The PDK used here is ASAP7 with modified .lib files: the timing, capacitance and power values were changed, while the .lef, .gds and wire RC files are unchanged. All results below are for the modified .lib, and differ from what the original PDK gives.

==> src/rtl/cntr_mod_updn_if.sv <==
// Control and status bundle for the up/down modulo counter.
// The master drives the requests and the slave returns the count and status.
interface cntr_mod_updn_if #(
  parameter int rndw = 4
) ();
  logic            clr;
  logic            en;
  logic            c_up;
  logic            c_dn;
  logic            ld;
  logic [rndw-1:0] d;
  logic [rndw-1:0] q;
  logic            tc;
  logic            ovf;
  logic            udf;
  logic            zero;

  modport master (
    output clr, en, c_up, c_dn, ld, d,
    input  q, tc, ovf, udf, zero
  );

  modport slave (
    input  clr, en, c_up, c_dn, ld, d,
    output q, tc, ovf, udf, zero
  );
endinterface

==> src/rtl/cntr_mod_updn.sv <==
// Up/down modulo counter with programmable modulus, parallel load, wrap or saturate,
// a terminal-count pulse and sticky overflow/underflow flags.
module cntr_mod_updn #(
  parameter int rndw = 4,
  parameter int MOD  = 1 << rndw,
  parameter int SAT  = 0
) (
  input  logic             clk,
  input  logic             rst,
  cntr_mod_updn_if.slave   bus
);

  if (MOD < 2 || MOD > (1 << rndw)) begin : g_bad_mod
    $error("cntr_mod_updn: MOD must lie in 2..2**rndw");
  end

  localparam int              MODM1 = MOD - 1;
  localparam logic [rndw:0]   MOD_X = MOD[rndw:0];
  localparam logic [rndw:0]   TOP_X = MODM1[rndw:0];
  localparam logic [rndw-1:0] TOP   = MODM1[rndw-1:0];

  logic [rndw-1:0] q_q, q_d;
  logic            tc_q, tc_d;
  logic            ovf_q, ovf_d;
  logic            udf_q, udf_d;

  logic [rndw:0]   q_ext;
  logic [rndw:0]   d_ext;
  logic            at_top;
  logic            at_bot;
  logic            up;
  logic            dn;

  // One spare bit keeps MOD = 2**rndw exact in the range comparisons.
  assign q_ext  = {1'b0, q_q};
  assign d_ext  = {1'b0, bus.d};
  assign at_top = (q_ext == TOP_X);
  assign at_bot = (q_q == '0);
  assign up     = bus.en & bus.c_up & ~bus.c_dn;
  assign dn     = bus.en & bus.c_dn & ~bus.c_up;

  always_comb begin
    q_d   = q_q;
    tc_d  = 1'b0;
    ovf_d = ovf_q;
    udf_d = udf_q;
    if (bus.clr) begin
      q_d   = '0;
      ovf_d = 1'b0;
      udf_d = 1'b0;
    end else if (bus.ld) begin
      q_d = (d_ext >= MOD_X) ? TOP : bus.d;
    end else if (up) begin
      if (at_top) begin
        q_d   = (SAT != 0) ? q_q : '0;
        tc_d  = 1'b1;
        ovf_d = 1'b1;
      end else begin
        q_d = q_q + 1'b1;
      end
    end else if (dn) begin
      if (at_bot) begin
        q_d   = (SAT != 0) ? q_q : TOP;
        tc_d  = 1'b1;
        udf_d = 1'b1;
      end else begin
        q_d = q_q - 1'b1;
      end
    end
  end

  always_ff @(posedge clk or posedge rst) begin
    if (rst) begin
      q_q   <= '0;
      tc_q  <= 1'b0;
      ovf_q <= 1'b0;
      udf_q <= 1'b0;
    end else begin
      q_q   <= q_d;
      tc_q  <= tc_d;
      ovf_q <= ovf_d;
      udf_q <= udf_d;
    end
  end

  assign bus.q    = q_q;
  assign bus.tc   = tc_q;
  assign bus.ovf  = ovf_q;
  assign bus.udf  = udf_q;
  assign bus.zero = at_bot;

endmodule
==> src/flat_wrapper.sv <==
// flat-port wrapper written by rule: the top's interface ports become plain ports
module cntr_mod_updn_flat 
#(
  parameter int rndw = 4,
  parameter int MOD  = 1 << rndw,
  parameter int SAT  = 0
)
  (clk, rst, bus_clr, bus_en, bus_c_up, bus_c_dn, bus_ld, bus_d, bus_q, bus_tc, bus_ovf, bus_udf, bus_zero);
  cntr_mod_updn_if #(.rndw(rndw)) bus_i ();
  input  logic clk;
  input  logic rst;
  input wire logic [$bits(bus_i.clr)-1:0] bus_clr;
  input wire logic [$bits(bus_i.en)-1:0] bus_en;
  input wire logic [$bits(bus_i.c_up)-1:0] bus_c_up;
  input wire logic [$bits(bus_i.c_dn)-1:0] bus_c_dn;
  input wire logic [$bits(bus_i.ld)-1:0] bus_ld;
  input wire logic [$bits(bus_i.d)-1:0] bus_d;
  output wire logic [$bits(bus_i.q)-1:0] bus_q;
  output wire logic [$bits(bus_i.tc)-1:0] bus_tc;
  output wire logic [$bits(bus_i.ovf)-1:0] bus_ovf;
  output wire logic [$bits(bus_i.udf)-1:0] bus_udf;
  output wire logic [$bits(bus_i.zero)-1:0] bus_zero;
  assign bus_i.clr = bus_clr;
  assign bus_i.en = bus_en;
  assign bus_i.c_up = bus_c_up;
  assign bus_i.c_dn = bus_c_dn;
  assign bus_i.ld = bus_ld;
  assign bus_i.d = bus_d;
  assign bus_q = bus_i.q;
  assign bus_tc = bus_i.tc;
  assign bus_ovf = bus_i.ovf;
  assign bus_udf = bus_i.udf;
  assign bus_zero = bus_i.zero;
  cntr_mod_updn #(.rndw(rndw), .MOD(MOD), .SAT(SAT)) u_core (.clk(clk), .rst(rst), .bus(bus_i));
endmodule
==> config.mk <==
export PLATFORM = asap7
export DESIGN_NAME = cntr_mod_updn_flat
export DESIGN_NICKNAME = d
export VERILOG_FILES = /design/src/rtl/cntr_mod_updn_if.sv /design/src/rtl/cntr_mod_updn.sv /design/src/flat_wrapper.sv
export SDC_FILE = /design/constraint.sdc
export NUM_CORES = 1
export LEC_CHECK = 0
export BC_NLDM_LIB_FILES = /design/modified/asap7sc7p5t_AO_RVT_FF_nldm_211120.lib /design/modified/asap7sc7p5t_INVBUF_RVT_FF_nldm_220122.lib /design/modified/asap7sc7p5t_OA_RVT_FF_nldm_211120.lib /design/modified/asap7sc7p5t_SIMPLE_RVT_FF_nldm_211120.lib /design/modified/asap7sc7p5t_SEQ_RVT_FF_nldm_220123.lib
export BUFFER_PORTS_ARGS = -buffer_cell BUFx2_ASAP7_75t_R
export CORE_MARGIN = 1
export CORE_UTILIZATION = 50
export CORNER = BC
export DETAILED_ROUTE_END_ITERATION = 16
export GPL_TIMING_DRIVEN = 0
export MAX_ROUTING_LAYER = M5
export PLACE_DENSITY = 0.87
export SYNTH_ARGS = -nofsm -noshare
export SYNTH_HDL_FRONTEND = slang
export SYNTH_SLANG_ARGS = --single-unit
==> constraint.sdc <==
# times in ps, capacitances in fF
create_clock -name clk -period 330 [get_ports clk]
set_clock_uncertainty 10 [all_clocks]
set_input_delay 49.5 -clock clk [delete_from_list [all_inputs] [get_ports clk]]
set_output_delay 49.5 -clock clk [all_outputs]
set_load 2 [all_outputs]
==> asap7_excerpts/config.mk <==
# From asap7/config.mk (excerpt)
# A value set with ?= is a default, which the design's own settings replace.
export DONT_USE_CELLS          = *x1p*_ASAP7* *xp*_ASAP7*
export DONT_USE_CELLS          += SDF* ICG*
export MIN_ROUTING_LAYER       ?= M2
export MIN_CLK_ROUTING_LAYER   ?= M4
export MAX_ROUTING_LAYER       ?= M7
==> asap7_excerpts/tech.lef <==
# From asap7/lef/asap7_tech_1x_201209.lef (excerpt)
LAYER M1
  TYPE ROUTING ;
  DIRECTION VERTICAL ;
  PITCH 0.036 ;
  WIDTH 0.018 ;
END M1
LAYER M2
  TYPE ROUTING ;
  DIRECTION HORIZONTAL ;
  WIDTH 0.018 ;
  PITCH 0.045 0.036 ;
END M2
LAYER M3
  TYPE ROUTING ;
  DIRECTION VERTICAL ;
  PITCH 0.036 ;
  WIDTH 0.018 ;
END M3
LAYER M4
  TYPE ROUTING ;
  DIRECTION HORIZONTAL ;
  PITCH 0.048 ;
  WIDTH 0.024 ;
END M4
LAYER M5
  TYPE ROUTING ;
  DIRECTION VERTICAL ;
  PITCH 0.048 ;
  WIDTH 0.024 ;
END M5
LAYER M6
  TYPE ROUTING ;
  DIRECTION HORIZONTAL ;
  PITCH 0.064 ;
  WIDTH 0.032 ;
END M6
LAYER M7
  TYPE ROUTING ;
  DIRECTION VERTICAL ;
  PITCH 0.064 ;
  WIDTH 0.032 ;
  TYPE ROUTING ;
  DIRECTION VERTICAL ;
END M7
# From asap7/lef/asap7sc7p5t_28_R_1x_220121a.lef (excerpt)
SITE asap7sc7p5t
  CLASS CORE ;
  SIZE 0.054 BY 0.270 ;
END asap7sc7p5t
==> asap7_excerpts/setRC.tcl <==
# From asap7/setRC.tcl (excerpt)
# Resistance in kohm and capacitance in fF, per um of wire. Final timing uses extracted values instead.
set_layer_rc -layer M2 -resistance 4.62311E-02 -capacitance 1.84542E-01
set_layer_rc -layer M3 -resistance 3.63251E-02 -capacitance 1.53955E-01
set_layer_rc -layer M4 -resistance 2.03083E-02 -capacitance 1.89434E-01
set_layer_rc -layer M5 -resistance 1.93005E-02 -capacitance 1.71593E-01
set_layer_rc -layer M6 -resistance 1.18619E-02 -capacitance 1.76146E-01
set_layer_rc -layer M7 -resistance 1.25311E-02 -capacitance 1.47030E-01
set_wire_rc -signal -resistance 3.23151E-02 -capacitance 1.73323E-01
set_wire_rc -clock -resistance 5.13971E-02 -capacitance 1.44549E-01
==> asap7_excerpts/modified/cells.lib <==
/* modified .lib (not the original values) */
/* Excerpt of the modified library that the flow read. It holds, for a selection of cell families,
   the type with the most instances after synthesis of run 1. Some cells of the worst setup path
   after layout of run 1 are included. Delay tables are given for some arcs of that path, cut to the
   rows and columns near its slews and loads. The other tables are samples, cut to their first index
   points. All files have the units and conditions of the first. Everything else is left out. */
/* /design/modified/asap7sc7p5t_AO_RVT_FF_nldm_211120.lib (modified) */
library (asap7sc7p5t_AO_RVT_FF_nldm_211120) {
  delay_model : table_lookup;
  capacitive_load_unit (1,ff);
  leakage_power_unit : "1pW";
  time_unit : "1ps";
  voltage_unit : "1V";
  nom_voltage : 0.77;
  lu_table_template (delay_template_7x7_x1) {
    variable_1 : input_net_transition;
    variable_2 : total_output_net_capacitance;
  }
  power_lut_template (power_template_7x7_x1) {
    variable_1 : input_transition_time;
    variable_2 : total_output_net_capacitance;
  }
  cell (AO32x1_ASAP7_75t_R) {
    area : 0.11664;
    leakage_power () {
      value : 133.731;
    }
    pin (Y) {
      direction : output;
      function : "(A1 * A2 * A3) + (B1 * B2)";
      max_capacitance : 46.08;
      timing () {
        related_pin : "A1";
        timing_sense : positive_unate;
        timing_type : combinational;
        cell_rise (delay_template_7x7_x1) {
          index_1 ("5, 10, 20");
          index_2 ("0.72, 1.44, 2.88");
          values ( \
            "17.9376, 20.8003, 25.6767", \
            "19.386, 22.2423, 27.1273", \
            "22.2979, 25.1494, 30.0419" \
          );
        }
      }
      internal_power () {
        related_pin : "B2";
        when : "(!A1 * !A2 * !A3 * B1)";
        rise_power (power_template_7x7_x1) {
          index_1 ("5, 10, 20");
          index_2 ("0.72, 1.44");
          values ( \
            "0.117114, 0.121375", \
            "0.113782, 0.117744", \
            "0.110522, 0.111966" \
          );
        }
      }
    }
    pin (A1) {
      direction : input;
      capacitance : 0.58373;
    }
    pin (A2) {
      direction : input;
      capacitance : 0.493224;
    }
    pin (A3) {
      direction : input;
      capacitance : 0.54332;
    }
    pin (B1) {
      direction : input;
      capacitance : 0.510204;
    }
    pin (B2) {
      direction : input;
      capacitance : 0.465243;
    }
  }
}
/* /design/modified/asap7sc7p5t_INVBUF_RVT_FF_nldm_220122.lib (modified) */
library (asap7sc7p5t_INVBUF_RVT_FF_nldm_211120) {
  lu_table_template (delay_template_7x7_x1) {
    variable_1 : input_net_transition;
    variable_2 : total_output_net_capacitance;
  }
  power_lut_template (power_template_7x7_x1) {
    variable_1 : input_transition_time;
    variable_2 : total_output_net_capacitance;
  }
  cell (BUFx2_ASAP7_75t_R) {
    area : 0.0729;
    pin (Y) {
      direction : output;
      function : "A";
      max_capacitance : 92.16;
      timing () {
        related_pin : "A";
        timing_sense : positive_unate;
        timing_type : combinational;
        cell_fall (delay_template_7x7_x1) {
          index_1 ("10, 20");
          index_2 ("1.44, 2.88");
          values ( \
            "13.9807, 16.0379", \
            "16.8875, 18.9528" \
          );
        }
      }
    }
    pin (A) {
      direction : input;
      capacitance : 0.421241;
    }
  }
  cell (BUFx6f_ASAP7_75t_R) {
    area : 0.1458;
    leakage_power () {
      value : 386.176;
    }
    pin (Y) {
      direction : output;
      function : "A";
      max_capacitance : 184.32;
    }
    pin (A) {
      direction : input;
      capacitance : 0.973207;
    }
  }
  cell (INVx1_ASAP7_75t_R) {
    area : 0.04374;
    leakage_power () {
      value : 36.204;
    }
    pin (Y) {
      direction : output;
      function : "!A";
      max_capacitance : 46.08;
      timing () {
        related_pin : "A";
        timing_sense : negative_unate;
        timing_type : combinational;
        cell_rise (delay_template_7x7_x1) {
          index_1 ("5, 10, 20");
          index_2 ("0.72, 1.44, 2.88");
          values ( \
            "4.06697, 5.61338, 8.64149", \
            "5.22433, 6.9302, 9.94468", \
            "6.86221, 9.12813, 12.6987" \
          );
        }
      }
      internal_power () {
        related_pin : "A";
        rise_power (power_template_7x7_x1) {
          index_1 ("5, 10");
          index_2 ("0.72, 1.44, 2.88");
          values ( \
            "0.131136, 0.135058, 0.138276", \
            "0.126261, 0.128622, 0.131011" \
          );
        }
      }
    }
    pin (A) {
      direction : input;
      capacitance : 0.608507;
    }
  }
}
/* /design/modified/asap7sc7p5t_OA_RVT_FF_nldm_211120.lib (modified) */
library (asap7sc7p5t_OA_RVT_FF_nldm_211120) {
  lu_table_template (delay_template_7x7_x1) {
    variable_1 : input_net_transition;
    variable_2 : total_output_net_capacitance;
  }
  cell (OA31x2_ASAP7_75t_R) {
    area : 0.2187;
    leakage_power () {
      value : 135.715;
    }
    pin (Y) {
      direction : output;
      function : "(A1 * B1) + (A2 * B1) + (A3 * B1)";
      max_capacitance : 92.16;
      timing () {
        related_pin : "A1";
        timing_sense : positive_unate;
        timing_type : combinational;
        cell_rise (delay_template_7x7_x1) {
          index_1 ("5, 10, 20");
          index_2 ("1.44, 2.88, 5.76");
          values ( \
            "16.6304, 18.8351, 22.5245", \
            "17.6766, 19.8893, 23.5724", \
            "20.0145, 22.2164, 25.8838" \
          );
        }
      }
    }
    pin (A1) {
      direction : input;
      capacitance : 0.703338;
    }
    pin (A2) {
      direction : input;
      capacitance : 0.70644;
    }
    pin (A3) {
      direction : input;
      capacitance : 0.834257;
    }
    pin (B1) {
      direction : input;
      capacitance : 0.400438;
    }
  }
}
/* /design/modified/asap7sc7p5t_SIMPLE_RVT_FF_nldm_211120.lib (modified) */
library (asap7sc7p5t_SIMPLE_RVT_FF_nldm_250407) {
  lu_table_template (delay_template_7x7) {
    variable_1 : input_net_transition;
    variable_2 : total_output_net_capacitance;
  }
  cell (AND4x1_ASAP7_75t_R) {
    area : 0.10206;
    cell_leakage_power : 74.2358;
    leakage_power () {
      value : 74.2358;
    }
    pin (Y) {
      direction : output;
      function : "(A * B * C * D)";
      max_capacitance : 46.08;
      timing () {
        related_pin : "A";
        timing_sense : positive_unate;
        timing_type : combinational;
        cell_rise (delay_template_7x7) {
          index_1 ("5, 10");
          index_2 ("0.72, 1.44");
          values ( \
            "16.5598, 19.0701", \
            "17.567, 20.076" \
          );
        }
      }
    }
    pin (A) {
      direction : input;
      capacitance : 0.683894;
    }
    pin (B) {
      direction : input;
      capacitance : 0.638413;
    }
    pin (C) {
      direction : input;
      capacitance : 0.636595;
    }
    pin (D) {
      direction : input;
      capacitance : 0.655258;
    }
  }
  cell (NAND2x1_ASAP7_75t_R) {
    area : 0.08748;
    cell_leakage_power : 71.5623;
    leakage_power () {
      value : 71.5623;
    }
    pin (Y) {
      direction : output;
      function : "(!A) + (!B)";
      max_capacitance : 46.08;
    }
    pin (A) {
      direction : input;
      capacitance : 0.938713;
    }
    pin (B) {
      direction : input;
      capacitance : 0.940078;
    }
  }
  cell (NAND3x1_ASAP7_75t_R) {
    area : 0.16038;
    pin (Y) {
      direction : output;
      function : "(!A) + (!B) + (!C)";
      max_capacitance : 46.08;
      timing () {
        related_pin : "C";
        timing_sense : negative_unate;
        timing_type : combinational;
        cell_rise (delay_template_7x7) {
          index_1 ("20, 40");
          index_2 ("1.44, 2.88");
          values ( \
            "17.4428, 21.3286", \
            "23.2616, 27.855" \
          );
        }
      }
    }
    pin (A) {
      direction : input;
      capacitance : 1.23599;
    }
    pin (B) {
      direction : input;
      capacitance : 1.20231;
    }
    pin (C) {
      direction : input;
      capacitance : 1.16007;
    }
  }
  cell (NOR2x1_ASAP7_75t_R) {
    area : 0.08748;
    cell_leakage_power : 48.1665;
    leakage_power () {
      value : 48.1665;
    }
    pin (Y) {
      direction : output;
      function : "(!A * !B)";
      max_capacitance : 46.08;
      timing () {
        related_pin : "B";
        timing_sense : negative_unate;
        timing_type : combinational;
        cell_fall (delay_template_7x7) {
          index_1 ("20, 40");
          index_2 ("0.72, 1.44, 2.88, 5.76");
          values ( \
            "6.43151, 8.34135, 11.3955, 16.4332", \
            "8.11483, 10.5973, 14.6054, 20.8445" \
          );
        }
      }
    }
    pin (A) {
      direction : input;
      capacitance : 0.795291;
    }
    pin (B) {
      direction : input;
      capacitance : 0.806059;
    }
  }
  cell (OR3x1_ASAP7_75t_R) {
    area : 0.08748;
    cell_leakage_power : 112.122;
    leakage_power () {
      value : 112.122;
    }
    pin (Y) {
      direction : output;
      function : "(A) + (B) + (C)";
      max_capacitance : 46.08;
      timing () {
        related_pin : "A";
        timing_sense : positive_unate;
        timing_type : combinational;
        cell_rise (delay_template_7x7) {
          index_1 ("5, 10");
          index_2 ("0.72, 1.44, 2.88");
          values ( \
            "10.7844, 13.0314, 17.2431", \
            "12.3036, 14.5534, 18.7732" \
          );
        }
      }
    }
    pin (A) {
      direction : input;
      capacitance : 0.68638;
    }
    pin (B) {
      direction : input;
      capacitance : 0.643846;
    }
    pin (C) {
      direction : input;
      capacitance : 0.678581;
    }
  }
  cell (TIEHIx1_ASAP7_75t_R) {
    area : 0.04374;
    cell_leakage_power : 0.761064;
    leakage_power () {
      value : 0.761064;
    }
    pin (H) {
      direction : output;
      function : "1";
    }
  }
  cell (XOR2x2_ASAP7_75t_R) {
    area : 0.16038;
    cell_leakage_power : 126.176;
    leakage_power () {
      value : 126.176;
    }
    pin (Y) {
      direction : output;
      function : "(A * !B) + (!A * B)";
      max_capacitance : 92.16;
      timing () {
        related_pin : "A";
        timing_sense : non_unate;
        timing_type : combinational;
        cell_rise (delay_template_7x7) {
          index_1 ("5, 10, 20");
          index_2 ("1.44, 2.88");
          values ( \
            "21.5932, 24.0099", \
            "22.9649, 25.3854", \
            "25.3503, 27.7729" \
          );
        }
      }
    }
    pin (A) {
      direction : input;
      capacitance : 0.836494;
    }
    pin (B) {
      direction : input;
      capacitance : 0.908662;
    }
  }
}
/* /design/modified/asap7sc7p5t_SEQ_RVT_FF_nldm_220123.lib (modified) */
library (asap7sc7p5t_SEQ_RVT_FF_nldm_220123) {
  lu_table_template (delay_template_7x7) {
    variable_1 : input_net_transition;
    variable_2 : total_output_net_capacitance;
  }
  power_lut_template (passive_power_template_7x1) {
    variable_1 : input_transition_time;
  }
  cell (DFFASRHQNx1_ASAP7_75t_R) {
    area : 0.37908;
    leakage_power () {
      value : 162.07;
    }
    pin (QN) {
      direction : output;
      function : "IQN";
      max_capacitance : 46.08;
      timing () {
        related_pin : "CLK";
        timing_sense : non_unate;
        timing_type : rising_edge;
        cell_fall (delay_template_7x7) {
          index_1 ("5, 10");
          index_2 ("1.44, 2.88, 5.76");
          values ( \
            "40.4407, 46.7566, 56.3899", \
            "41.9779, 48.2945, 57.9249" \
          );
        }
      }
    }
    pin (CLK) {
      direction : input;
      capacitance : 0.488057;
      internal_power () {
        when : "(!D * !RESETN * !SETN * !QN)";
        rise_power (passive_power_template_7x1) {
          index_1 ("5, 10");
          values ( \
            "0.364605, 0.359329" \
          );
        }
      }
    }
    pin (D) {
      direction : input;
      capacitance : 0.604726;
    }
    pin (RESETN) {
      direction : input;
      capacitance : 0.778822;
    }
    pin (SETN) {
      direction : input;
      capacitance : 1.12953;
    }
    ff (IQN,IQNN) {
      clear : "!SETN";
      clocked_on : "CLK";
      next_state : "!D";
      preset : "!RESETN";
    }
  }
}
(results with the modified .lib)
; ---- Yosys cells after proc, flatten, opt, wreduce, memory -nomap -nowiden
; Cells that the tools add are included.
[classes]
n_lt_le_gt_ge = 1
n_mux = 22
n_addsub = 2
bitwise_logic = 6
n_eq_ne = 3
reduce_logical = 8
[ops]
columns = cell, n
row1 = 4-bit two-way mux, 7
row2 = 1-bit two-way mux, 15
row3 = 2-bit nonzero test, 4
row4 = 4-bit by 5-bit >= comparator with 1-bit output (second input constant), 1
row5 = 4-bit by 1-bit adder with 4-bit output (second input constant), 1
row6 = 1-bit bitwise AND, 4
row7 = 4-bit equality test (second input constant), 1
row8 = 4-bit logical NOT, 1
row9 = 2-bit != test (second input constant), 2
row10 = 4-bit AND reduction, 1
row11 = 4-bit nonzero test, 1
row12 = 4-bit by 1-bit subtractor with 4-bit output (second input constant), 1
row13 = 3-bit AND reduction, 1
row14 = 1-bit NOT, 2
[totals]
wordCells = 46
reg_bits = 7
input_bits = 11
out_inout_bits = 8

; ---- Logic depth before layout (Yosys ltp)
; Gate-level depths: netlist of run 1.
[depth]
ltp_word = 6
mapped_depth = 5
depth_no_buf = 4

; ---- Least setup slack after synthesis of run 1
; OpenSTA, ideal clock, no wires.
[synth_timing]
path_kind = in2reg
start = input port bus_c_up
end = register u_core.q_q[3] (netlist: u_core.bus.q[3])
path_buffers = 1
required_ps = 314.1
slack_ps = 149.7
arrival_time_ps = 164.4
cell_stages = 5
setup_ps = 5.9
path_cell_list = BUFx3 > XOR2x2 > AOI211x1 > AO32x1 > AO221x2
[synth_between]
elab_chain_cells = 5
word_cells_on_any_way = 8
classes_between = mux: 3 / bitwise: 4 / reduce/logical: 1
[synth_rtl]
columns = item, line_no
row1 = start: declaration, flat_wrapper.sv:14  ; input wire logic [$bits(bus_i.c_up)-1:0] bus_c_up;
row2 = 1-bit bitwise AND (2 in series), cntr_mod_updn.sv:39  ; assign up = bus.en & bus.c_up & ~bus.c_dn;
row3 = 4-bit two-way mux, cntr_mod_updn.sv:53  ; end else if (up) begin
row4 = 4-bit two-way mux, cntr_mod_updn.sv:51  ; end else if (bus.ld) begin
row5 = 4-bit two-way mux, cntr_mod_updn.sv:47  ; if (bus.clr) begin
row6 = end signal: assignment, cntr_mod_updn.sv:79  ; q_q <= q_d;
row7 = end: declaration, cntr_mod_updn.sv:22  ; logic [rndw-1:0] q_q, q_d;
; Several ways; a longest one is shown, not always the timed one.
; A chain may end at the register's enable or synchronous reset.

; ---- Worst setup path in the final report of run 1
[layout_timing]
start = register u_core.q_q[2] (netlist: u_core.bus.q[2])
end = output port bus_zero
[layout_between]
elab_chain_cells = 1
[layout_rtl]
columns = item, line_no
row1 = 4-bit logical NOT, cntr_mod_updn.sv:38  ; assign at_bot = (q_q == '0);
row2 = end: declaration, flat_wrapper.sv:22  ; output wire logic [$bits(bus_i.zero)-1:0] bus_zero;
; Every way passes these cells.

; ---- The excerpt's cells in the synthesized netlist of run 1
[synth_cell_usage]
columns = cell_type, n, area_um2
row1 = INVx1, 13, 0.569
row2 = DFFASRHQNx1, 7, 2.654
row3 = AO32x1, 6, 0.700
row4 = NAND2x1, 5, 0.437
row5 = OR3x1, 4, 0.350
row6 = AND4x1, 3, 0.306
row7 = NOR2x1, 3, 0.262
row8 = XOR2x2, 2, 0.321
row9 = BUFx6f, 2, 0.292
row10 = BUFx2, 2, 0.146
row11 = OA31x2, 1, 0.219
row12 = NAND3x1, 1, 0.160
row13 = TIEHIx1, 1, 0.044
row14 = other types (16), 21, 2.610
row15 = all cells, 71, 9.069

; ---- Slew, load and delay along the final worst setup path of run 1
; With extracted wires. A load is pins plus wire; the timer also models wire resistance, so a delay can differ from the table's value at that load.
[layout_path_start]
path_kind = reg2out
launch_clk_at_ps = 23.9
[layout_arcs]
columns = cell_type, arc, edges, input_wire_delay_ps, input_slew_ps, fanout, load_fF, arc_delay_ps
row1 = DFFASRHQNx1, CLK -> QN, rise -> fall, 0.0, 9.3, 4, 3.87, 51.0
row2 = NAND3x1, C -> Y, fall -> rise, 0.9, 33.5, 2, 2.14, 23.4
row3 = NOR2x1, B -> Y, rise -> fall, 0.2, 26.0, 3, 2.03, 10.3
row4 = BUFx2, A -> Y, fall -> fall, 0.2, 12.3, 1, 2.13, 15.5
[layout_path_end]
arrival_time_ps = 125.5
required_ps = 270.5
slack_ps = 145.0

(results with the modified .lib)
==> impl_metrics.tcl, run 1 <==
set metrics [dict create \
    status "completed" \
    fin_util_pct 67.2 \
    sw_frac_of_total_pct 35.2 \
    synth_cell_types 29 \
    path_depth 3 \
    p_leak_nw 6.96 \
    setup_violations 0 \
    dpl.hpwl_um 147 \
    synthTopCellsByArea "DFFASRHQNx1 (29%), AO32x1 (7.7%), INVx1 (6.3%), AO31x2 (5.1%), NAND2x1 (4.8%)" \
    cts.repair.resized 0 \
    worstSetupEndpoint "bus_zero" \
    drt-total-wl_um 172 \
    drt_pass1_iterations 2 \
    cts-root-buf "BUFx2" \
    cp_cell_sequence "NAND3x1 > NOR2x1 > BUFx2" \
    final_cell_mix "BUFx2 (18), INVx1 (13), DFFASRHQNx1 (7), TIEHIx1 (7), AO32x1 (6)" \
    grt-ovfl-total 0 \
    netlist_area_um2 9.07 \
    portBuffers 13 \
    crit_start "u_core.bus.q[2]" \
    startpoint_type "register" \
    final_nets 106 \
    clk_latency_ps 24 \
    p_switching_uw 31.4 \
    power_density_nw_per_um2 7790 \
    ir_worst_vdd_mv 1.93 \
    netlist.area_leader.share_pct 29.3 \
    synth_area_per_cell_um2 0.128 \
    n_fill_cell 107 \
    tns_ps 0 \
    r2r_slack_ps 147 \
    final_area_um2 11.5 \
    clk_pin_slew_ps 10 \
    path_buf_inv 1 \
    cts_made_buffers 3 \
    num_rows 15 \
    cts_setup_buffers 0 \
    whs_ps 17.1 \
    coreArea_um2 17.1 \
    regToRegStartpoint "u_core.bus.q[1]" \
    grt_max_degree 11 \
    start_util_pct 53.2 \
    via_count 737 \
    drcViolationCount 0 \
    path_max_fanout 4 \
    dp_cells 120 \
    place_area_um2 11.2 \
    yosys.area.top_type "DFFASRHQNx1" \
    gp_congestion 0.502 \
    fin_crit_ps 185 \
    hold_path.class "in -> async" \
    cts_hold_repair.buffers 0 \
    hold_violations 0 \
    seqPwrFrac_pct 30.3 \
    die_area_um2 39.2 \
    tightestPinTransition_ps 34.8 \
    die_h_um 6.26 \
    critPathCaptureType "output port" \
    grt_pass1_wl_um 285 \
    worstReg2RegEnd "u_core.bus.q[3]" \
    final_common_cell "BUFx2" \
    cts_tree "built" \
    antenna_cells 0 \
    drive_above_1_share_pct 39.4 \
    grt_usage_pct 7.88 \
    viasPerCell 5.94 \
    area_delta_synth_final_pct 26.4 \
    slowest_delay_ps 51 \
    slowest_stage "DFFASRHQNx1" \
    worst_ep_arrival_time_ps 126 \
    reg2reg_depth 5 \
    clockPowerShare_pct 26.8 \
    htreeDepth 1 \
    p_int_uw 57.8 \
    cpLargestDelayFamily "flip-flops" \
    ys.warnings.count 1 \
    clk_path_buf_depth 2 \
    syn_inst 71 \
    cp.required_ps 271 \
    drv_cap 0 \
    min_period_over_period_pct 56.1 \
    ys_seq_area_share_pct 29.3 \
    antenna_left 0 \
    grt_pass1_vias 729 \
    fp.dieW_um 6.26 \
    combPwrFrac_pct 42.9 \
    slew_headroom_pct 89.1 \
    synth_seq_cells 7 \
    worstSetupPathType "reg -> out" \
    routedWlPerCell_um 1.39 \
    first_iter_violations 23 \
    layoutNonFillerInstCount 124 \
    slew_viol_final 0 \
    cts_num_sinks 7 \
    rsz0062_at_grt "no" \
    fmax_mhz 5400 \
    io_pins 19 \
]
-- power groups by stage --
stage | Clock [mW] | Combinational [mW] | Sequential (mW)
2_1_floorplan | 0 | 0.0323 | 0.0271
3_5_place_dp | 0 | 0.0382 | 0.0274
5_1_grt | 0.0255 | 0.0399 | 0.0271
3_3_place_gp | 0 | 0.0377 | 0.0273
4_1_cts | 0.0242 | 0.0382 | 0.0270
6_report | 0.0239 | 0.0383 | 0.0270
-- per-layer routing --
| layer | global-route usage (%) | vias up | wire, µm |
|---|---|---|---|
| M7 | - | - | 0 |
| M6 | - | 0 | 0 |
| M5 | 4.39 | 0 | 14 |
| M4 | 0.695 | 14 | 13 |
| M3 | 12.2 | 49 | 88 |
| M2 | 12.3 | 390 | 57 |
| M1 | - | 284 | - |
-- how the worst min path moves through the flow --
stage / startpoint / endpoint / cells past startpoint
finish: rst / u_core.bus.ovf / 2
CTS: rst / u_core.bus.ovf / 2
floorplan: u_core.bus.udf / u_core.bus.udf / 1
global route: rst / u_core.bus.q[1] / 2
global placement: u_core.bus.udf / u_core.bus.udf / 1
detailed placement: u_core.bus.udf / u_core.bus.udf / 1
-- worst reg2reg max path: cells and delay by family, from the launching register on --
kind / cells / stage delay (ps)
buffers and inverters: 1 / 16
and+or+nand+nor: 2 / 60
AOI/OAI and AO/OA: 2 / 52
DFF: 1 / 41
-- area by class of cell --
type / instances / area (µm²) / share of cell area [%]
tap: 30 / 0.875 / 7.63
sequential: 7 / 2.65 / 23.2
inverter: 14 / 0.627 / 5.47
tie: 7 / 0.306 / 2.67
clock buffer: 4 / 0.306 / 2.67
multi-input combinational: 42 / 5.03 / 43.9
timing repair buffer: 13 / 0.948 / 8.27
buffer: 7 / 0.714 / 6.23
-- state kept, by name, summed over array words and instances, names as in the netlist --
name	cells
u_core.bus.ovf	1
u_core.bus.q	4
u_core.bus.tc	1
u_core.bus.udf	1
-- metrics by stage --
stage / power, mW / setup WS, ps
6_report: 0.0892 / 145
5_1_grt: 0.0926 / 140
4_1_cts: 0.0894 / 145
3_5_place_dp: 0.0656 / 142
3_3_place_gp: 0.0650 / 144
2_1_floorplan: 0.0594 / 150
-- cell usage after synthesis --
| master | count |
|---|---|
| AND2x2 | 3 |
| AND3x1 | 1 |
| BUFx4 | 1 |
| XOR2x2 | 2 |
| INVx1 | 13 |
| AND4x1 | 3 |
| DFFASRHQNx1 | 7 |
| OA31x2 | 1 |
| TIEHIx1 | 1 |
| INVx2 | 1 |
| OR5x1 | 1 |
| OA21x2 | 1 |
| NAND2x1 | 5 |
| AO21x1 | 2 |
| AOI21x1 | 1 |
| BUFx6f | 2 |
| XNOR2x2 | 1 |
| AO221x2 | 1 |
| BUFx3 | 2 |
| OR3x1 | 4 |
| NAND3x1 | 1 |
| AO32x1 | 6 |
| AO31x2 | 2 |
| AOI211x1 | 1 |
| AO211x2 | 1 |
| OR4x1 | 1 |
| AND5x1 | 1 |
| NOR2x1 | 3 |
| BUFx2 | 2 |
-- cell families (layout without fill, tap and decap cells) --
logic type,count (synthesis),count (layout),synth area share (%)
compound gates,16,16,25.9
other cells,1,7,0.482
buf+inv,21,38,14.8
simple gates,23,23,24.3
flops,7,7,29.3
xor+xnor,3,3,5.31
Note: power is estimated with default switching activity, not from simulation.
==> run 2, diff against run 1 <==
ABC_AREA = 1   (was default)
CORE_UTILIZATION = 47   (was 50)
PLACE_DENSITY = 0.86   (was 0.87)
clock period = 150 ps   (was 330 ps; I/O delays follow)
(results with the modified .lib)
==> impl_metrics.tcl, run 2 <==
set metrics [dict create \
    status "finished with violations" \
    violations "hold timing" \
    fp.dieW_um 6.48 \
    p_int_uw 136 \
    drv_cap 0 \
    n_fill_cell 104 \
    io_pins 19 \
    drt-total-wl_um 160 \
    antenna_left 0 \
    drt_pass1_iterations 2 \
    start_util_pct 49.3 \
    fin_crit_ps 146 \
    busiest_layer "M3" \
    multi_input_area_um2 5.34 \
    final_common_cell "BUFx2" \
    antenna_cells 0 \
    cp.required_ps 118 \
    cts_num_sinks 7 \
    ys_seq_area_share_pct 28.1 \
    p_switching_uw 79.8 \
    startpoint_type "register" \
    worstSetupPathType "reg -> out" \
    cpLargestDelayFamily "buffers and inverters" \
    seqPwrFrac_pct 27.5 \
    area_delta_synth_final_pct 39.9 \
    die_h_um 6.48 \
    slew_viol_final 0 \
    reg2reg_depth 9 \
    die_area_um2 42.0 \
    grt_pass1_wl_um 281 \
    cts_made_buffers 3 \
    hold_violations 2 \
    m4_usage_pct 1.20 \
    power_density_nw_per_um2 16400 \
    synth_seq_cells 7 \
    slowest_delay_ps 40 \
    wl_m4_um 8 \
    grt-ovfl-total 0 \
    whs_ps -0.305 \
    clk_latency_ps 24 \
    num_rows 16 \
    combPwrFrac_pct 46.9 \
    use_m3_pct 11.6 \
    drive_above_1_share_pct 49.6 \
    synth.most_common_cell "NOR2x1" \
    syn_inst 74 \
    drt-m2-wl_um 55 \
    largest_reg_flops 4 \
    coreArea_um2 19.1 \
    dpl.hpwl_um 135 \
    hold_path.class "in -> async" \
    yosys.area.top_type "DFFASRHQNx1" \
    setup_slack_ps 4.19 \
    slowest_stage "DFFASRHQNx1" \
    p_leak_nw 7.99 \
    synth_cell_types 22 \
    ir_worst_vdd_mv 5.34 \
    final_area_um2 13.2 \
    fin_util_pct 69.0 \
    place_area_um2 11.9 \
    first_iter_violations 11 \
    grt_pass1_vias 710 \
    grt_usage_pct 6.96 \
    netlist_area_um2 9.43 \
    ys.flop_type "DFFASRHQNx1" \
    p_total_uw 216 \
    synthTopCellsByArea "DFFASRHQNx1 (28%), NOR2x1 (12%), OAI21x1 (7.4%), NOR3x1 (6.8%), INVx1 (5.6%)" \
    clk_path_buf_depth 2 \
    sw_frac_of_total_pct 37.0 \
    tns_ps 0 \
    final_cell_mix "BUFx2 (22), NOR2x1 (13), INVx1 (12)" \
    htreeDepth 1 \
    synth_area_per_cell_um2 0.127 \
    slew_headroom_pct 89.6 \
    tightestPinTransition_ps 33.4 \
    routedWlPerCell_um 1.10 \
    ys.warnings.count 1 \
    cts_tree "built" \
    rsz0062_at_grt "no" \
    ff_latch_area_um2 2.65 \
    drcViolationCount 0 \
    gp_congestion 0.500 \
    worstReg2RegEnd "u_core.bus.q[3]" \
    cts-root-buf "BUFx2" \
    dp_cells 129 \
    regToRegStartpoint "u_core.bus.q[1]" \
    use_m2_pct 9.73 \
    min_period_over_period_pct 97.2 \
    path_buf_inv 4 \
    place_ws_ps 12.2 \
    async_flop_share_pct 100 \
    clockPowerShare_pct 25.6 \
    yosys-top-cells-count "NOR2x1 (13), INVx1 (12), INVx2 (8)" \
    grt_max_degree 8 \
    viasPerCell 4.84 \
    setup_violations 0 \
    cp_cell_sequence "BUFx6f > BUFx3 > INVx2 > BUFx2" \
    critPathCaptureType "output port" \
    fmax_mhz 6860 \
    r2r_slack_ps 8 \
    final_nets 125 \
    dr_wl_m3_um 86 \
    worst_ep_arrival_time_ps 113 \
    path_max_fanout 4 \
    layoutNonFillerInstCount 145 \
    via_count 702 \
    netlist.area_leader.share_pct 28.1 \
    portBuffers 17 \
    clk_pin_slew_ps 10 \
]
-- run 2: cell count changes after synthesis, sizes merged, moves of 3 or more --
cell / change
OAI21: +6
OR3: -4
OAI22: +3
NOR3: +5
AND4: -3
BUF: -4
INV: +6
AO32: -6
NOR2: +13
-- run 2: tightest hold or removal path, delay by kind of cell --
family | cells | cell delay, ps
buffers and inverters | 3 | 34
-- run 2: final cells by class --
class                      instances  area share, %
buffer                             3           3.09
clock buffer                       4           2.32
inverter                          20           7.51
multi-input combinational         43           40.4
sequential                         7           20.1
tap                               32           7.07
tie                                7           2.32
timing repair buffer              29           17.1
-- run 2: power by group through the flow --
stage	Combinational, mW	Sequential [mW]	Clock, mW
6_report	0.101	0.0594	0.0552
3_5_place_dp	0.0862	0.0613	0
4_1_cts	0.0917	0.0594	0.0552
5_1_grt	0.106	0.0597	0.0580
2_1_floorplan	0.0701	0.0608	0
3_3_place_gp	0.0847	0.0612	0
-- run 2: kinds of logic after synthesis --
logic type                count (synthesis)  synth area share [%]
and+or+nand+nor                          28                  36.8
AOI/OAI and AO/OA                        13                  16.2
DFF                                       7                  28.1
other                                     1                 0.464
buffers and inverters                    23                  14.8
xor gates and xnor gates                  2                  3.55
-- run 2: how the worst max path moves through the flow --
stage / startpoint / end / slack (ps) / depth (start not counted)
CTS: u_core.bus.q[2] / bus_zero / 0.2 / 3
finish: u_core.bus.q[1] / bus_q[1] / 4 / 4
floorplan: u_core.bus.q[2] / u_core.bus.q[3] / 19 / 5
detailed placement: u_core.bus.q[2] / u_core.bus.q[3] / 12 / 5
global placement: u_core.bus.q[2] / u_core.bus.q[3] / 15 / 5
global route: u_core.bus.q[1] / bus_q[1] / 0.2 / 4
-- run 2: timing repair --
action | 4_1_cts | 5_1_grt
resized for setup | 0 | 2
pin swaps | 1 | 1
hold buffers | 4 | 0
setup buffers | 2 | 6
setup endpoints to repair | 1 | 1
hold endpoints to repair | 12 | 0
-- run 2: routing by layer --
metal / up-vias / part of all wire (%)
M1: 289 / -
M6: 0 / 0
M3: 32 / 54
M4: 15 / 5.0
M7: - / 0
M2: 366 / 34
M5: 0 / 5.6
==> run 3, diff against run 2 <==
CORE_UTILIZATION = 49   (was 47)
CTS_BUF_LIST = BUFx8_ASAP7_75t_R   (was default)
PLACE_DENSITY = 0.89   (was 0.86)
(results with the modified .lib)
==> impl_metrics.tcl, run 3 (synthesized netlist as in run 2, its figures left out) <==
set metrics [dict create \
    antenna_left 0 \
    fin_crit_ps 147 \
    drive_above_1_share_pct 48.7 \
    cts-root-buf "BUFx8" \
    drt-total-wl_um 171 \
    die_h_um 6.39 \
    min_period_over_period_pct 97.8 \
    worstSetupPathType "reg -> out" \
    start_util_pct 53.9 \
    grt_pass1_vias 764 \
    p_total_uw 261 \
    drv_cap 0 \
    drt-m2-wl_um 54 \
    grt_max_degree 8 \
    cts_num_sinks 7 \
    final_cell_mix "BUFx2 (21), INVx1 (13), NOR2x1 (13)" \
    grt_pass1_wl_um 301 \
    io_pins 19 \
    whs_ps 0.857 \
    largest_reg_flops 4 \
    setup_slack_ps 3.35 \
    cts_made_buffers 3 \
    num_rows 15 \
    fmax_mhz 6820 \
    critPathCaptureType "output port" \
    clk_path_buf_depth 2 \
    first_iter_violations 7 \
    setup_violations 0 \
    cpLargestDelayFamily "flip-flops" \
    hold_path.class "in -> reg" \
    viasPerCell 4.97 \
    portBuffers 17 \
    tns_ps 0 \
    clk_latency_ps 29 \
    dp_cells 127 \
    fp.dieW_um 6.39 \
    area_delta_synth_final_pct 43.3 \
    ir_worst_vdd_mv 8.80 \
    cts_tree "built" \
    dr_wl_m3_um 94 \
    gp_congestion 0.522 \
    hold_violations 0 \
    place_ws_ps 11.4 \
    drt_pass1_iterations 2 \
    cp.required_ps 118 \
    path_buf_inv 3 \
    wl_m4_um 12 \
    tightestPinTransition_ps 31.2 \
    startpoint_type "register" \
    drcViolationCount 0 \
    coreArea_um2 17.5 \
    antenna_cells 0 \
    via_count 711 \
    die_area_um2 40.8 \
    final_nets 125 \
    layoutNonFillerInstCount 143 \
    status "completed" \
    slowest_delay_ps 48 \
    slew_headroom_pct 90.2 \
    final_common_cell "BUFx2" \
    worst_ep_arrival_time_ps 114 \
    power_density_nw_per_um2 19300 \
    grt-ovfl-total 0 \
    slew_viol_final 0 \
    grt_usage_pct 7.62 \
    cp_cell_sequence "BUFx3 > INVx2 > BUFx2" \
    routedWlPerCell_um 1.20 \
    dpl.hpwl_um 143 \
    n_fill_cell 90 \
    clk_pin_slew_ps 7 \
    path_max_fanout 3 \
    slowest_stage "DFFASRHQNx1" \
    htreeDepth 1 \
    p_leak_nw 8.58 \
]
[run 3: cell types whose count changed in the layout (fill, tap and decap cells not counted)]
| cell | delta |
|---|---|
| INVx1 | +1 |
| BUFx6f | +2 |
| BUFx3 | -6 |
| BUFx2 | -1 |
| BUFx4f | +1 |
| BUFx8 | +3 |
[run 3: through the flow]
step | utilization (%) | instance area (µm²)
after global placement | 67.5 | 11.8
final | 77.3 | 13.5
after detailed placement | 67.5 | 11.8
after global routing | 77.3 | 13.5
after CTS | 75.4 | 13.2
after floorplan | - | 9.70
[run 3: per-layer routing]
layer	global-route usage (%)	part of all wire, %	vias up
M3	13.2	55	42
M1	-	-	289
M6	-	0	0
M7	-	0	-
M5	3.34	5.3	0
M2	10.1	32	366
M4	1.73	7.0	14
[run 3: area by class of cell]
class	count	area [µm²]	share of cell area (%)
multi-input cells	43	5.34	39.5
flip-flops and latches	7	2.65	19.6
repair buffers	29	2.38	17.6
inverters	20	0.991	7.34
well taps	30	0.875	6.47
clock buffers	3	0.525	3.88
plain buffers	3	0.408	3.02
tie cells	7	0.306	2.27
clock inverters	1	0.0437	0.324
[run 3: worst register-to-register path: stages, from the launching register on]
cell and delay [ps]:
DFFASRHQNx1 39, BUFx6f 13, BUFx4f 13, BUFx3 13, XOR2x1 15, AND2x2 14, OAI22x1 7, OAI22x1 7
[run 3: final timing paths]
| check | cells after the start | end | start | slack [ps] |
|---|---|---|---|---|
| max in group asynchronous | 4 | u_core.bus.q[1] | rst | 113 |
| min in group asynchronous | 4 | u_core.bus.udf | rst | 8 |
| hold / removal | 5 | u_core.bus.q[2] | bus_d[2] | 0.9 |
| setup / recovery | 3 | bus_q[2] | u_core.bus.q[2] | 3 |
| setup reg to reg | 7 | u_core.bus.q[1] | u_core.bus.q[0] | 5 |
| hold reg to reg | 1 | u_core.bus.ovf | u_core.bus.ovf | 28 |
[run 3: what timing repair did]
| action | in CTS | in global routing |
|---|---|---|
| resized for setup | 1 | 4 |
| pin swaps | 1 | 1 |
| setup endpoints to repair | 1 | 4 |
| hold buffers | 5 | 0 |
| endpoints found under the hold margin | 12 | 0 |
| setup buffers | 5 | 2 |
[run 3: where the power goes]
group,total (mW),leakage (nW),internal [mW],switching (mW)
sequential,0.0596,0.624,0.0560,0.00364
clock,0.0973,0.694,0.0706,0.0267
combinational,0.104,7.26,0.0520,0.0524
total,0.261,8.58,0.179,0.0828
